[config.mk]
export PLATFORM = asap7
export DESIGN_NAME = mbox_dispatch
export DESIGN_NICKNAME = d
export VERILOG_FILES = /design/src/rtl/mbox_dispatch.sv
export SDC_FILE = /design/constraint.sdc
export NUM_CORES = 1
export LEC_CHECK = 0
export BUFFER_PORTS_ARGS = -buffer_cell BUFx2_ASAP7_75t_R
export CORE_MARGIN = 1.5
export CORE_UTILIZATION = 33
export CORNER = TC
export CTS_CLUSTER_SIZE = 28
export DETAILED_ROUTE_END_ITERATION = 10
export HOLD_SLACK_MARGIN = 12.0
export PLACE_DENSITY = 0.61
export SKIP_LAST_GASP = 1
export SLEW_MARGIN = 20
export SYNTH_ARGS = -nofsm -noshare
export SYNTH_HDL_FRONTEND = slang
export SYNTH_SLANG_ARGS = --single-unit
[constraint.sdc]
# times in ps, capacitances in fF
create_clock -name clk -period 590 [get_ports clk]
set_input_delay 118 -clock clk [delete_from_list [all_inputs] [get_ports clk]]
set_output_delay 118 -clock clk [all_outputs]
set_load 3 [all_outputs]
[src/rtl/mbox_dispatch.sv]
// Mailbox dispatcher: pops {dest_cpu, addr, data} entries and deposits them into
// per-CPU one-deep receive slots, with interrupt, read handshake and error reporting.
module mbox_dispatch #(
  parameter int unsigned W_WIDTH_SYS = 32,
  parameter int unsigned WIDTH_ADDR  = 32,
  parameter int unsigned FIFO_DATA   = 32 + WIDTH_ADDR + W_WIDTH_SYS,
  parameter int unsigned N_NUMB_CPU  = 4,
  parameter int unsigned STALL_MAX   = 255
) (
  input  logic                              clk,
  input  logic                              rst,
  input  logic [FIFO_DATA-1:0]              m_tdata_i,
  input  logic                              m_tvalid_i,
  output logic                              m_tready_o,
  input  logic [N_NUMB_CPU-1:0]             rd_req_i,
  output logic [N_NUMB_CPU-1:0]             rd_ack_o,
  output logic [N_NUMB_CPU*WIDTH_ADDR-1:0]  rd_addr_o,
  output logic [N_NUMB_CPU*W_WIDTH_SYS-1:0] rd_data_o,
  output logic [N_NUMB_CPU-1:0]             irq_o,
  output logic                              err_bad_cpu_o,
  output logic                              err_stall_o
);

  localparam int unsigned IDX_W = (N_NUMB_CPU > 1) ? $clog2(N_NUMB_CPU) : 1;
  localparam int unsigned CNT_W = 16;

  typedef enum logic [1:0] {S_IDLE, S_CHK, S_WAIT} state_e;

  state_e                              state_q, state_d;
  logic [FIFO_DATA-1:0]                hold_q, hold_d;
  logic [CNT_W-1:0]                    cnt_q, cnt_d;
  logic [N_NUMB_CPU-1:0]               valid_q, valid_d;
  logic [WIDTH_ADDR-1:0]               slot_addr_q [N_NUMB_CPU];
  logic [WIDTH_ADDR-1:0]               slot_addr_d [N_NUMB_CPU];
  logic [W_WIDTH_SYS-1:0]              slot_data_q [N_NUMB_CPU];
  logic [W_WIDTH_SYS-1:0]              slot_data_d [N_NUMB_CPU];
  logic                                ready_q, ready_d;
  logic [N_NUMB_CPU-1:0]               ack_q, ack_d;
  logic [N_NUMB_CPU*WIDTH_ADDR-1:0]    rd_addr_q, rd_addr_d;
  logic [N_NUMB_CPU*W_WIDTH_SYS-1:0]   rd_data_q, rd_data_d;
  logic [N_NUMB_CPU-1:0]               irq_q, irq_d;
  logic                                bad_q, bad_d;
  logic                                stall_q, stall_d;

  logic [31:0]                         hold_dest;
  logic [WIDTH_ADDR-1:0]               hold_addr;
  logic [W_WIDTH_SYS-1:0]              hold_data;
  logic [IDX_W-1:0]                    dest_idx;
  logic                                dest_bad;
  logic                                slot_write;

  assign hold_dest = hold_q[FIFO_DATA-1 -: 32];
  assign hold_addr = hold_q[W_WIDTH_SYS +: WIDTH_ADDR];
  assign hold_data = hold_q[W_WIDTH_SYS-1:0];
  assign dest_idx  = hold_dest[IDX_W-1:0];
  assign dest_bad  = (hold_dest >= 32'(N_NUMB_CPU));

  // Next-state: read pops, dispatch FSM, slot write-back
  always_comb begin
    state_d     = state_q;
    hold_d      = hold_q;
    cnt_d       = cnt_q;
    valid_d     = valid_q;
    slot_addr_d = slot_addr_q;
    slot_data_d = slot_data_q;
    ack_d       = '0;
    rd_addr_d   = rd_addr_q;
    rd_data_d   = rd_data_q;
    bad_d       = 1'b0;
    stall_d     = stall_q;
    slot_write  = 1'b0;

    for (int unsigned k = 0; k < N_NUMB_CPU; k++) begin
      if (rd_req_i[k] && valid_q[k] && !ack_q[k]) begin
        ack_d[k]                                 = 1'b1;
        rd_addr_d[k*WIDTH_ADDR +: WIDTH_ADDR]    = slot_addr_q[k];
        rd_data_d[k*W_WIDTH_SYS +: W_WIDTH_SYS]  = slot_data_q[k];
        valid_d[k]                               = 1'b0;
      end
    end

    unique case (state_q)
      S_IDLE: begin
        if (m_tvalid_i && ready_q) begin
          hold_d  = m_tdata_i;
          state_d = S_CHK;
        end
      end
      S_CHK: begin
        if (dest_bad) begin
          bad_d   = 1'b1;
          state_d = S_IDLE;
        end else if (!valid_q[dest_idx]) begin
          slot_write = 1'b1;
          state_d    = S_IDLE;
        end else begin
          cnt_d   = '0;
          state_d = S_WAIT;
        end
      end
      S_WAIT: begin
        if (!valid_q[dest_idx]) begin
          slot_write = 1'b1;
          stall_d    = 1'b0;
          cnt_d      = '0;
          state_d    = S_IDLE;
        end else begin
          if (cnt_q != '1) cnt_d = cnt_q + CNT_W'(1);
          if (cnt_d >= CNT_W'(STALL_MAX)) stall_d = 1'b1;
        end
      end
      default: state_d = S_IDLE;
    endcase

    // A write only targets an empty slot, so it never collides with a pop
    if (slot_write) begin
      slot_addr_d[dest_idx] = hold_addr;
      slot_data_d[dest_idx] = hold_data;
      valid_d[dest_idx]     = 1'b1;
    end

    ready_d = (state_d == S_IDLE);
    irq_d   = valid_q;
  end

  always_ff @(posedge clk) begin
    if (rst) begin
      state_q   <= S_IDLE;
      hold_q    <= '0;
      cnt_q     <= '0;
      valid_q   <= '0;
      ready_q   <= 1'b0;
      ack_q     <= '0;
      rd_addr_q <= '0;
      rd_data_q <= '0;
      irq_q     <= '0;
      bad_q     <= 1'b0;
      stall_q   <= 1'b0;
      for (int unsigned k = 0; k < N_NUMB_CPU; k++) begin
        slot_addr_q[k] <= '0;
        slot_data_q[k] <= '0;
      end
    end else begin
      state_q     <= state_d;
      hold_q      <= hold_d;
      cnt_q       <= cnt_d;
      valid_q     <= valid_d;
      ready_q     <= ready_d;
      ack_q       <= ack_d;
      rd_addr_q   <= rd_addr_d;
      rd_data_q   <= rd_data_d;
      irq_q       <= irq_d;
      bad_q       <= bad_d;
      stall_q     <= stall_d;
      slot_addr_q <= slot_addr_d;
      slot_data_q <= slot_data_d;
    end
  end

  assign m_tready_o    = ready_q;
  assign rd_ack_o      = ack_q;
  assign rd_addr_o     = rd_addr_q;
  assign rd_data_o     = rd_data_q;
  assign irq_o         = irq_q;
  assign err_bad_cpu_o = bad_q;
  assign err_stall_o   = stall_q;

endmodule
# Word level (Yosys, flattened, before mapping)
# Cells that the tools add are included.
totals:
  ff_bits: 641
  in_bits: 103
  out_inout_bits: 267
  elab_cells: 98
op_classes:
  eq_ne: 6
  mux: 35
  addsub: 1
  reduce_logical: 22
  order_cmp: 6
  bitwise: 3
ops:
  columns: ["op", "count"]
  rows:
  - ["128-bit bitwise mux", 2]
  - ["16-bit 2-to-1 mux", 6]
  - ["32-bit demux with 2-bit select", 1]
  - ["32-bit by 3-bit >= comparator with 1-bit output (second input constant)", 1]
  - ["32-bit 2-to-1 mux", 1]
  - ["16-bit case mux with 2 select lines", 1]
  - ["16-bit by 1-bit adder with 16-bit output (second input constant)", 1]
  - ["16-bit by 8-bit >= comparator with 1-bit output (second input constant)", 1]
  - ["16-bit != test (second input constant)", 1]
  - ["1-bit 2-to-1 mux", 15]
  - ["1-bit logical AND", 11]
  - ["2-bit 2-to-1 mux", 4]
  - ["2-bit case mux with 3 select lines", 1]
  - ["1-bit zero test", 4]
  - ["2-bit zero test", 2]
  - ["4-bit 2-to-1 mux", 1]
  - ["2-bit != test (second input constant)", 2]
  - ["4-bit OR", 1]
  - ["2-bit AND reduction", 2]
  - ["3-bit >= comparator (second input constant)", 1]
  - ["2-bit by 3-bit < comparator with 1-bit output (second input constant)", 1]
  - ["3-bit by 1-bit < comparator with 1-bit output (second input constant)", 1]
  - ["2-bit inverter with 3-bit output", 1]
  - ["3-bit AND reduction", 1]
  - ["10 further kinds", 10]

# Depth between registers and ports, before layout
# Gate-level depths: netlist of run 1.
logic_depth:
  depth_word: 7
  depth_mapped: 9
  mapped_depth_nobuf: 6

# Worst setup path before layout of run 1
# Ideal clock, no wire load.
synth_path:
  path_type: "flip-flop to flip-flop"
  start: "reg cnt_q[3]"
  end: "reg stall_q, in the netlist err_stall_o"
  setup_ps: 20.6
  t_required_ps: 569.4
  synth_period_minus_slack_ps: 314.8
  setup_slack_ps: 275.2
  arrival_time_ps: 294.2
  stages_incl_launch_ff: 10
  path_buffers: 3
  cell_sequence: "DFFHQNx1 > OR5x1 > BUFx3 > OR2x2 > BUFx6f > OR2x2 > BUFx6f > AO21x1 > OA211x2 > AOI21x1"
synth_via:
  elab_chain_cells: 7
  elab_cells_between_ends: 8
  cone_classes: "add/sub: 1; order compare: 1; eq/ne: 2; mux: 3; reduce/logical: 1"
synth_lines:
  columns: ["item", "line", "source"]
  rows:
  - ["from (decl)", "31", "logic [CNT_W-1:0] cnt_q, cnt_d;"]
  - ["from (signal assigned)", "146", "cnt_q <= cnt_d;"]
  - ["16-bit by 1-bit adder with 16-bit output / 16-bit != test (equally long branches)", "108", "if (cnt_q != '1) cnt_d = cnt_q + CNT_W'(1);"]
  - ["16-bit 2-to-1 mux (*)", "108", null]
  - ["16-bit 2-to-1 mux (*)", "102", "if (!valid_q[dest_idx]) begin"]
  - ["16-bit 2-to-1 mux (*)", "82", "unique case (state_q)"]
  - ["16-bit by 8-bit >= comparator with 1-bit output (*)", "109", "if (cnt_d >= CNT_W'(STALL_MAX)) stall_d = 1'b1;"]
  - ["2-bit by 1-bit != test with 1-bit output (no source line) (*)", null, null]
  - ["2-bit AND reduction (no source line) (*)", null, null]
  - ["to (signal assigned)", "154", "stall_q <= stall_d;"]
  - ["to (decl)", "43", "logic stall_q, stall_d;"]
# Mark *: on every way between the ends. The rest lies on a longest branch, timed or not. The select of a mux whose other input is x is not followed.
# A chain may end at the register's enable or synchronous reset.

# Worst setup path after layout of run 1
layout_path:
  start: "reg hold_q[95]"
  end: "reg slot_data_q[125] in the netlist's numbering"
layout_via:
  elab_chain_cells: 3
layout_lines:
  columns: ["item", "line", "source"]
  rows:
  - ["from (decl)", "30", "logic [FIFO_DATA-1:0] hold_q, hold_d;"]
  - ["from (signal assigned)", "145", "hold_q <= hold_d;"]
  - ["32-bit by 3-bit >= comparator with 1-bit output", "56", "assign dest_bad = (hold_dest >= 32'(N_NUMB_CPU));"]
  - ["1-bit 2-to-1 mux", "90", "if (dest_bad) begin"]
  - ["1-bit case mux with 2 select lines", "82", null]
  - ["to (signal assigned)", "156", "slot_data_q <= slot_data_d;"]
  - ["to (decl)", "35", "logic [W_WIDTH_SYS-1:0] slot_data_q [N_NUMB_CPU];"]
# Every way passes these cells.

==> results_dict.tcl, run 1 <==
set metrics [dict create \
    status "finished clean" \
    dpl_cell_area_sq_um 382.1 \
    post_synth_inst_count 2571 \
    cts_hold_buf 0 \
    initial_utilization_pct 33.32 \
    vias 22920 \
    fp.dieArea_sq_um 1293 \
    drt_iter0_drc 893 \
    clock_sinks 641 \
    cts_resized 0 \
    drc_errors 0 \
    synth_area_sq_um 358.6 \
    max_slew_margin_pct 18.79 \
    synthToLayoutAreaGrowth_pct 10.61 \
    cts-root-buf "BUFx8" \
    cp.arrival_ps 517 \
    synth_nets 2674 \
    period_share_pct 74.61 \
    hpwl_um 5596 \
    ios 370 \
    gr-total-overflow 0 \
    period_minus_slack_ps 440.2 \
    ys_seq_area_share_pct 52.12 \
    cp_slowest_cell "DFFHQNx1" \
    powerDensity_nw_per_um2 5877 \
    rsz0062_at_grt "no" \
    ys_seq_elements 641 \
    routabilityCongestion 0.5365 \
    worst_slew_pin_slew_ps 259.9 \
    die_h_um 35.97 \
    io_buffers 369 \
    path_cells "AND4x1 > AND5x1 > AND4x2 > OAI21x1 > BUFx10 > BUFx24 > NAND2x1 > OA211x2" \
    ant_nets 0 \
    path_max_fanout 57 \
    skew_ps 9.878 \
    worstSetupEndpointType "flip-flop" \
    wl_um 8207 \
    maxSlewViolCount 0 \
    wl_per_cell_um 2.620 \
    crit_family "simple AND/OR/NAND/NOR gates" \
    max_freq_mhz 2272 \
    cpPeakStageDelay_ps 58 \
    yosys_warnings 1 \
    cp-start-kind "flip-flop" \
    fillerInstances 5080 \
    clk_pin_slew_ps 18 \
    timing.hold.ws_ps 41.02 \
    placementRows 121 \
    drive_gt1_share_pct 39.15 \
    insertion_delay_ps 96 \
    cts_setup_buffers 0 \
    via_per_inst 7.314 \
    tns_ps 0 \
    drv_cap 0 \
    ir_worst_vdd_mv 2.471 \
    synth_cell_type_count 26 \
    critPathRequiredTime_ps 667 \
    htree_levels 2 \
    hp-class "primary input to flip-flop" \
    finalHoldViolations 0 \
    cp_num_buf_inv 2 \
    core_area_sq_um 1076 \
    diodes 0 \
    setup_viol 0 \
    crit_type "flip-flop to flip-flop" \
    dr.pass1.iters 4 \
    grt_pass1_wl_um 12030 \
    stdcell_area_sq_um 396.6 \
    power_mw 2.331 \
    grt_max_degree 100 \
    die_w_um 35.97 \
    syn_avg_cell_area_sq_um 0.1395 \
    clock_path_buffers 3 \
    cts_buffers 37 \
    leakagePower_nw 404.2 \
    grtUsageTotal_pct 7.341 \
    nets 2910 \
    cts_tree "done" \
    grt_pass1_vias 19480 \
]
## synthesized netlist by cell type, drive strengths merged
library cell    n  area, sq um
NAND2         619        54.15
AO32            6       0.6998
AOI21          12        1.400
AND5            4       0.4666
DFFHQN        641        186.9
OAI22           2       0.2916
INV           348        15.22
OR5             1       0.1166
XOR2            1       0.1604
AND3           13        1.137
AO21           24        2.100
OR4             7       0.7144
XNOR2           2       0.3208
NOR2           17        1.487
OR3            12        1.050
AND2            4       0.3499
OR2            11       0.9623
OA21            3       0.3062
OA211         613        71.50
AND4            7       0.7290
OAI21          11        1.283
BUF           213        17.25
## worst register-to-register path: stages, from the launching register on
cell and delay (ps):
DFFHQNx1 58, AND4x1 37, AND5x1 43, AND4x2 50, OAI21x1 40, BUFx10 47, BUFx24 48, NAND2x1 66
OA211x2 31
## sequential cells by signal (all words and copies together) (netlist names)
name           cells
irq_d              4
slot_addr_q      128
rd_data_o        128
hold_q            96
state_q            2
err_stall_o        1
err_bad_cpu_o      1
rd_ack_o           4
rd_addr_o        128
slot_data_q      128
cnt_q             16
m_tready_o         1
irq_o              4
## kinds of logic (layout without fill, tap and decap cells)
logic type | after synthesis | in the layout | synth area share [%]
AOI/OAI and AO/OA | 671 | 671 | 21.63
xor gates and xnor gates | 3 | 3 | 0.1342
DFF | 641 | 641 | 52.12
and+or+nand+nor | 695 | 695 | 17.06
buffers and inverters | 561 | 820 | 9.054
## power breakdown
part	leakage [nW]	internal (mW)	switching, mW
registers	141	1.31	0.0104
logic	243	0.0385	0.0545
clock network	20.9	0.468	0.451
## path summary, 6_finish.rpt
check	from	end	slack, ps	depth (start not counted)
min reg2reg	rd_ack_o[3]	rd_ack_o[3]	62	1
max	hold_q[95]	slot_data_q[125]	150	8
max reg2reg	hold_q[95]	slot_data_q[125]	150	8
min	rd_req_i[3]	rd_ack_o[3]	41	2
## per-layer routing
layer  part of all wire (%)  track usage [%]  wire (um)
M2                       43            18.09       3511
M6                        0                0          0
M4                      8.8            2.624        725
M7                        0                0          0
M3                       44            13.49       3646
M5                      3.9            1.909        323
## layout by cell type, fill, tap and decap left out, types with 6 or more instances in the layout
| master | Yosys | layout |
|---|---|---|
| OA211x2 | 613 | 613 |
| AO32x1 | 6 | 6 |
| INVx1 | 348 | 347 |
| AND4x1 | 6 | 6 |
| NOR2x1 | 17 | 17 |
| OR3x1 | 12 | 12 |
| BUFx6f | 10 | 13 |
| AND3x1 | 13 | 13 |
| BUFx2 | 169 | 376 |
| BUFx16f | 0 | 32 |
| AOI21x1 | 12 | 12 |
| OR4x1 | 7 | 7 |
| DFFHQNx1 | 641 | 641 |
| OR2x2 | 11 | 11 |
| BUFx3 | 17 | 23 |
| BUFx4f | 17 | 8 |
| NAND2x1 | 619 | 619 |
| OAI21x1 | 11 | 11 |
| AO21x1 | 24 | 24 |
## final cells by class
| type | instances | area (sq um) | share of cell area, % |
|---|---|---|---|
| Clock inverter | 8 | 0.8894 | 0.2242 |
| Tap cell | 303 | 8.835 | 2.228 |
| Clock buffer | 54 | 13.22 | 3.334 |
| Inverter | 348 | 15.27 | 3.849 |
| Multi-Input combinational cell | 1369 | 139.2 | 35.10 |
| Timing Repair Buffer | 410 | 32.29 | 8.142 |
| Sequential cell | 641 | 186.9 | 47.12 |
## stage by stage
stage               instances  utilization (%)  setup slack (ps)
CTS                      3132            36.82             167.2
finish                   3133            36.86             149.8
floorplan                2571                -             275.2
global route             3133            36.86             132.0
detailed placement       3070            35.51             165.6
global placement         3070            35.51             168.6
(Power assumes the default switching activity.)
==> run 2: changes to the inputs <==
Settings changed: PLACE_DENSITY 0.61 to 0.63.
Clock period 590 ps to 390 ps, I/O delays scaled along.
==> run 2 against run 1 <==
Effect of this change:
- fmax is 13% higher
- setup slack worse by 150 ps
- critical path depth did not move
- clock skew rose by 1.8 ps
- non-clock buffer count is 129 higher
- combinational power rose by 73%
==> results_dict.tcl, run 2 (synthesis gave the netlist of run 1 again) <==
set metrics [dict create \
    setup_viol 0 \
    tns_ps 0 \
    cp_slowest_cell "DFFHQNx1" \
    rsz0062_at_grt "no" \
    regToRegSetupSlack_ps 2 \
    cts_buffers 37 \
    cpPeakStageDelay_ps 57 \
    ant_nets 0 \
    grt_pass1_vias 20850 \
    insertion_delay_ps 101 \
    critPathRequiredTime_ps 470 \
    io_buffers 369 \
    fp.dieArea_sq_um 1293 \
    cts_resized 0 \
    fillerInstances 4891 \
    wl_m3_um 3855 \
    hp-start "m_tdata_i[70]" \
    htree_levels 2 \
    reg2reg_to "slot_data_q[112]" \
    leakagePower_nw 422.4 \
    holdPathStages 3 \
    fin_util_pct 38.09 \
    routabilityCongestion 0.5373 \
    maxSlewViolCount 0 \
    path_max_fanout 55 \
    drt_iter0_drc 836 \
    timing.hold.ws_ps 24.95 \
    drc_errors 0 \
    grtUsageTotal_pct 7.563 \
    worst_slew_pin_slew_ps 221.5 \
    ir_worst_vdd_mv 3.976 \
    die_h_um 35.97 \
    initial_utilization_pct 33.32 \
    ios 370 \
    hp-class "primary input to flip-flop" \
    routedLengthm2_um 3697 \
    drive_gt1_share_pct 41.92 \
    finalHoldViolations 0 \
    core_area_sq_um 1076 \
    via_per_inst 7.310 \
    wl_um 8467 \
    max_slew_margin_pct 30.79 \
    powerDensity_nw_per_um2 8972 \
    max_freq_mhz 2574 \
    worstSetupEndpointType "flip-flop" \
    crit_type "flip-flop to flip-flop" \
    nets 3039 \
    dr.pass1.iters 5 \
    cts_tree "done" \
    power_mw 3.678 \
    diodes 0 \
    final_cell_mix "641 x DFFHQNx1, 619 x NAND2x1, 613 x OA211x2" \
    skew_ps 11.63 \
    die_w_um 35.97 \
    clk_pin_slew_ps 20 \
    m4_wirelength_um 637 \
    clock_sinks 641 \
    gr-total-overflow 0 \
    path_cells "AND4x1 > AND5x1 > AND4x2 > BUFx3 > OAI21x1 > BUFx10 > NAND2x1 > OA211x2" \
    status "finished clean" \
    final_common_cell "DFFHQNx1" \
    hpwl_um 5872 \
    wl_per_cell_um 2.591 \
    cp-start-kind "flip-flop" \
    period_minus_slack_ps 388.4 \
    synthToLayoutAreaGrowth_pct 14.29 \
    grt_max_degree 93 \
    worstReg2RegStart "hold_q[72]" \
    cts-root-buf "BUFx8" \
    clock_path_buffers 3 \
    cp.arrival_ps 468 \
    drv_cap 0 \
    min_to "hold_q[70]" \
    placementRows 121 \
    grt_pass1_wl_um 12470 \
    period_share_pct 99.60 \
    vias 23890 \
    r2r_cells 8 \
]
[run 2: cell types whose count changed in the layout (fill, tap and decap cells not counted), moves of 2 or more]
cell,change
BUFx3,+10
CKINVDCx6p67,+2
BUFx10,+4
INVx6,+2
BUFx16f,+2
BUFx6f,+16
BUFx4f,-7
BUFx2,+103
[run 2: cell type report]
cell class                      instances  area [sq um]  share of cell area [%]
Clock inverter                         14         2.318                  0.5656
Inverter                              348         15.27                   3.724
Timing Repair Buffer                  539         42.88                   10.46
Multi-Input combinational cell       1369         139.2                   33.97
Sequential cell                       641         186.9                   45.60
Tap cell                              303         8.835                   2.156
Clock buffer                           54         14.43                   3.522
[run 2: power by group]
| part | switching, mW | total [mW] | internal [mW] |
|---|---|---|---|
| combinational | 0.0889 | 0.161 | 0.0713 |
| clock | 0.724 | 1.52 | 0.799 |
| sequential | 0.0158 | 1.99 | 1.98 |
[run 2: critical path, delay by kind of cell, from the launching register on]
kind                   cells  cell delay, ps
AND/OR/NAND/NOR            4             152
buffers and inverters      2              58
flip-flops                 1              57
AO/OA/AOI/OAI              2              49
[run 2: how the worst max path moves through the flow]
stage | cells after the start | end | slack, ps | start
4_1_cts | 8 | slot_data_q[117] | 28 | hold_q[73]
3_3_place_gp | 7 | slot_addr_q[19] | 35 | hold_q[73]
3_5_place_dp | 8 | slot_data_q[117] | 32 | hold_q[73]
5_1_grt | 8 | slot_data_q[115] | 0.8 | hold_q[73]
6_report | 8 | slot_data_q[112] | 2 | hold_q[72]
2_1_floorplan | 9 | err_stall_o | 75 | cnt_q[3]
[run 2: through the flow]
step | instance area [sq um] | worst slack (ps) | instances
after CTS | 409.9 | 28.29 | 3268
after global placement | 385.5 | 35.17 | 3096
after floorplan | 358.6 | 75.20 | 2571
after detailed placement | 385.5 | 31.92 | 3096
after global routing | 409.9 | 0.8404 | 3268
final | 409.9 | 1.559 | 3268
[run 2: what timing repair did]
| item | CTS | global route |
|---|---|---|
| hold endpoints to repair | 104 | 0 |
| hold buffers | 104 | 0 |
| setup buffers | 0 | 0 |
[run 2: metal layers]
| layer | vias to the layer above | GRT usage [%] |
|---|---|---|
| M1 | 9275 | - |
| M2 | 13140 | 18.93 |
| M3 | 1209 | 14.37 |
| M4 | 267 | 2.099 |
| M5 | 2 | 1.629 |
| M6 | 0 | 0 |
| M7 | - | 0 |
==> run 3: changes to the inputs <==
Settings changed: CORE_UTILIZATION 33 to 52, PLACE_DENSITY 0.63 to 0.86, RECOVER_POWER set to 100.
==> run 3 against run 2 <==
Effect of this change:
- the flow now finishes with violations (max-slew violations)
- cell count is 2.1% lower
- combinational power hardly changed
- via count is 2.2% higher
- register-to-register slack better by 8 ps
- first-iteration DRC count is 7.5% higher
==> results_dict.tcl, run 3 (synthesis gave the netlist of run 1 again) <==
set metrics [dict create \
    setup_viol 0 \
    drc_errors 0 \
    hpwl_um 5464 \
    wl_per_cell_um 2.429 \
    max_slew_margin_pct -4.721 \
    path_max_fanout 60 \
    ant_nets 0 \
    cts_buffers 34 \
    cts_resized 0 \
    violations "max-slew violations" \
    drv_cap 0 \
    cts_tree "done" \
    routabilityCongestion 0.5724 \
    die_w_um 29.26 \
    synthToLayoutAreaGrowth_pct 12.44 \
    stdcell_area_sq_um 403.2 \
    dr.pass1.iters 4 \
    core_area_sq_um 680.2 \
    crit_type "flip-flop to flip-flop" \
    clk_pin_slew_ps 21 \
    insertion_delay_ps 98 \
    cp-start-kind "flip-flop" \
    nets 3036 \
    fp.dieArea_sq_um 856.1 \
    htree_levels 2 \
    period_share_pct 97.51 \
    worst_slew_pin_slew_ps 335.1 \
    status "finished with violations" \
    dpl_cell_area_sq_um 384.1 \
    grt_pass1_vias 21990 \
    diodes 0 \
    final_common_cell "DFFHQNx1" \
    placementRows 96 \
    clock_path_buffers 3 \
    wl_um 7773 \
    drt_iter0_drc 899 \
    instances_no_fill 3200 \
    skew_ps 12.16 \
    ir_worst_vdd_mv 4.596 \
    grt_pass1_wl_um 11910 \
    leakagePower_nw 410.2 \
    period_minus_slack_ps 380.3 \
    finalHoldViolations 0 \
    initial_utilization_pct 52.72 \
    maxSlewViolCount 22 \
    ios 370 \
    drive_gt1_share_pct 41.80 \
    vias 24420 \
    max_freq_mhz 2630 \
    grtUsageTotal_pct 10.50 \
    hp-class "primary input to flip-flop" \
    critPathRequiredTime_ps 467 \
    final_cell_mix "641 x DFFHQNx1, 619 x NAND2x1, 613 x OA211x2" \
    tns_ps 0 \
    cts-root-buf "BUFx8" \
    clock_sinks 641 \
    fillerInstances 3071 \
    die_h_um 29.26 \
    gr-total-overflow 0 \
    grt_max_degree 121 \
    powerDensity_nw_per_um2 8658 \
    cp.arrival_ps 458 \
    rsz0062_at_grt "no" \
    worstSetupEndpointType "flip-flop" \
    dp_cells 3034 \
    io_buffers 369 \
    via_per_inst 7.632 \
]
run 3: repair_timing:
action / in CTS / in global routing
endpoints found under the hold margin: 100 / 4
setup buffers: 0 / 0
setup endpoints to repair: 0 / 0
hold buffers: 100 / 4
run 3: stage by stage:
stage / utilization [%] / hold slack [ps] / setup WS (ps) / power, mW
final: 59.28 / 29.30 / 9.715 / 3.491
after global routing: 59.28 / 22.24 / 3.757 / 3.553
after CTS: 59.57 / 12.13 / 17.47 / 3.500
after detailed placement: 56.47 / 61.62 / 22.68 / 2.203
after global placement: 56.47 / 60.65 / 28.77 / 2.201
after floorplan: - / 59.35 / 75.20 / 2.166
run 3: metal layers:
layer | global-route usage, % | wire (um) | vias to the layer above
M1 | - | - | 9266
M7 | 0 | 0 | -
M2 | 24.36 | 2882 | 13250
M4 | 2.860 | 825 | 285
M3 | 21.50 | 3781 | 1626
M5 | 2.434 | 283 | 0
M6 | 0 | 0 | 0
run 3: final cells by class:
cell class / instances / area [sq um] / area share [%]
well taps: 241 / 7.028 / 1.743
clock inverters: 9 / 1.473 / 0.3652
repair buffers: 539 / 40.98 / 10.16
clock buffers: 53 / 12.35 / 3.063
flip-flops and latches: 641 / 186.9 / 46.35
multi-input cells: 1369 / 139.2 / 34.53
inverters: 348 / 15.27 / 3.786
run 3: where the power goes:
part	internal [mW]	switching (mW)	total, mW
Sequential	1.98	0.0164	1.99
Clock	0.665	0.673	1.34
Combinational	0.0723	0.0878	0.160
run 3: final timing paths:
| path | from | endpoint | cells past startpoint | slack (ps) |
|---|---|---|---|---|
| worst max register to register | hold_q[72] | slot_data_q[124] | 7 | 10 |
| worst min register to register | rd_ack_o[3] | rd_ack_o[3] | 1 | 63 |
| worst min-delay path | m_tdata_i[64] | hold_q[64] | 3 | 29 |
| worst max-delay path | hold_q[72] | slot_data_q[124] | 7 | 10 |
run 3: worst max-delay path, stage by stage, from the launching register on:
cell,delay (ps)
DFFHQNx1,59
AND4x1,34
AND5x1,45
AND4x2,51
OAI21x1,22
BUFx24,34
NAND2x1,33
OA211x2,32
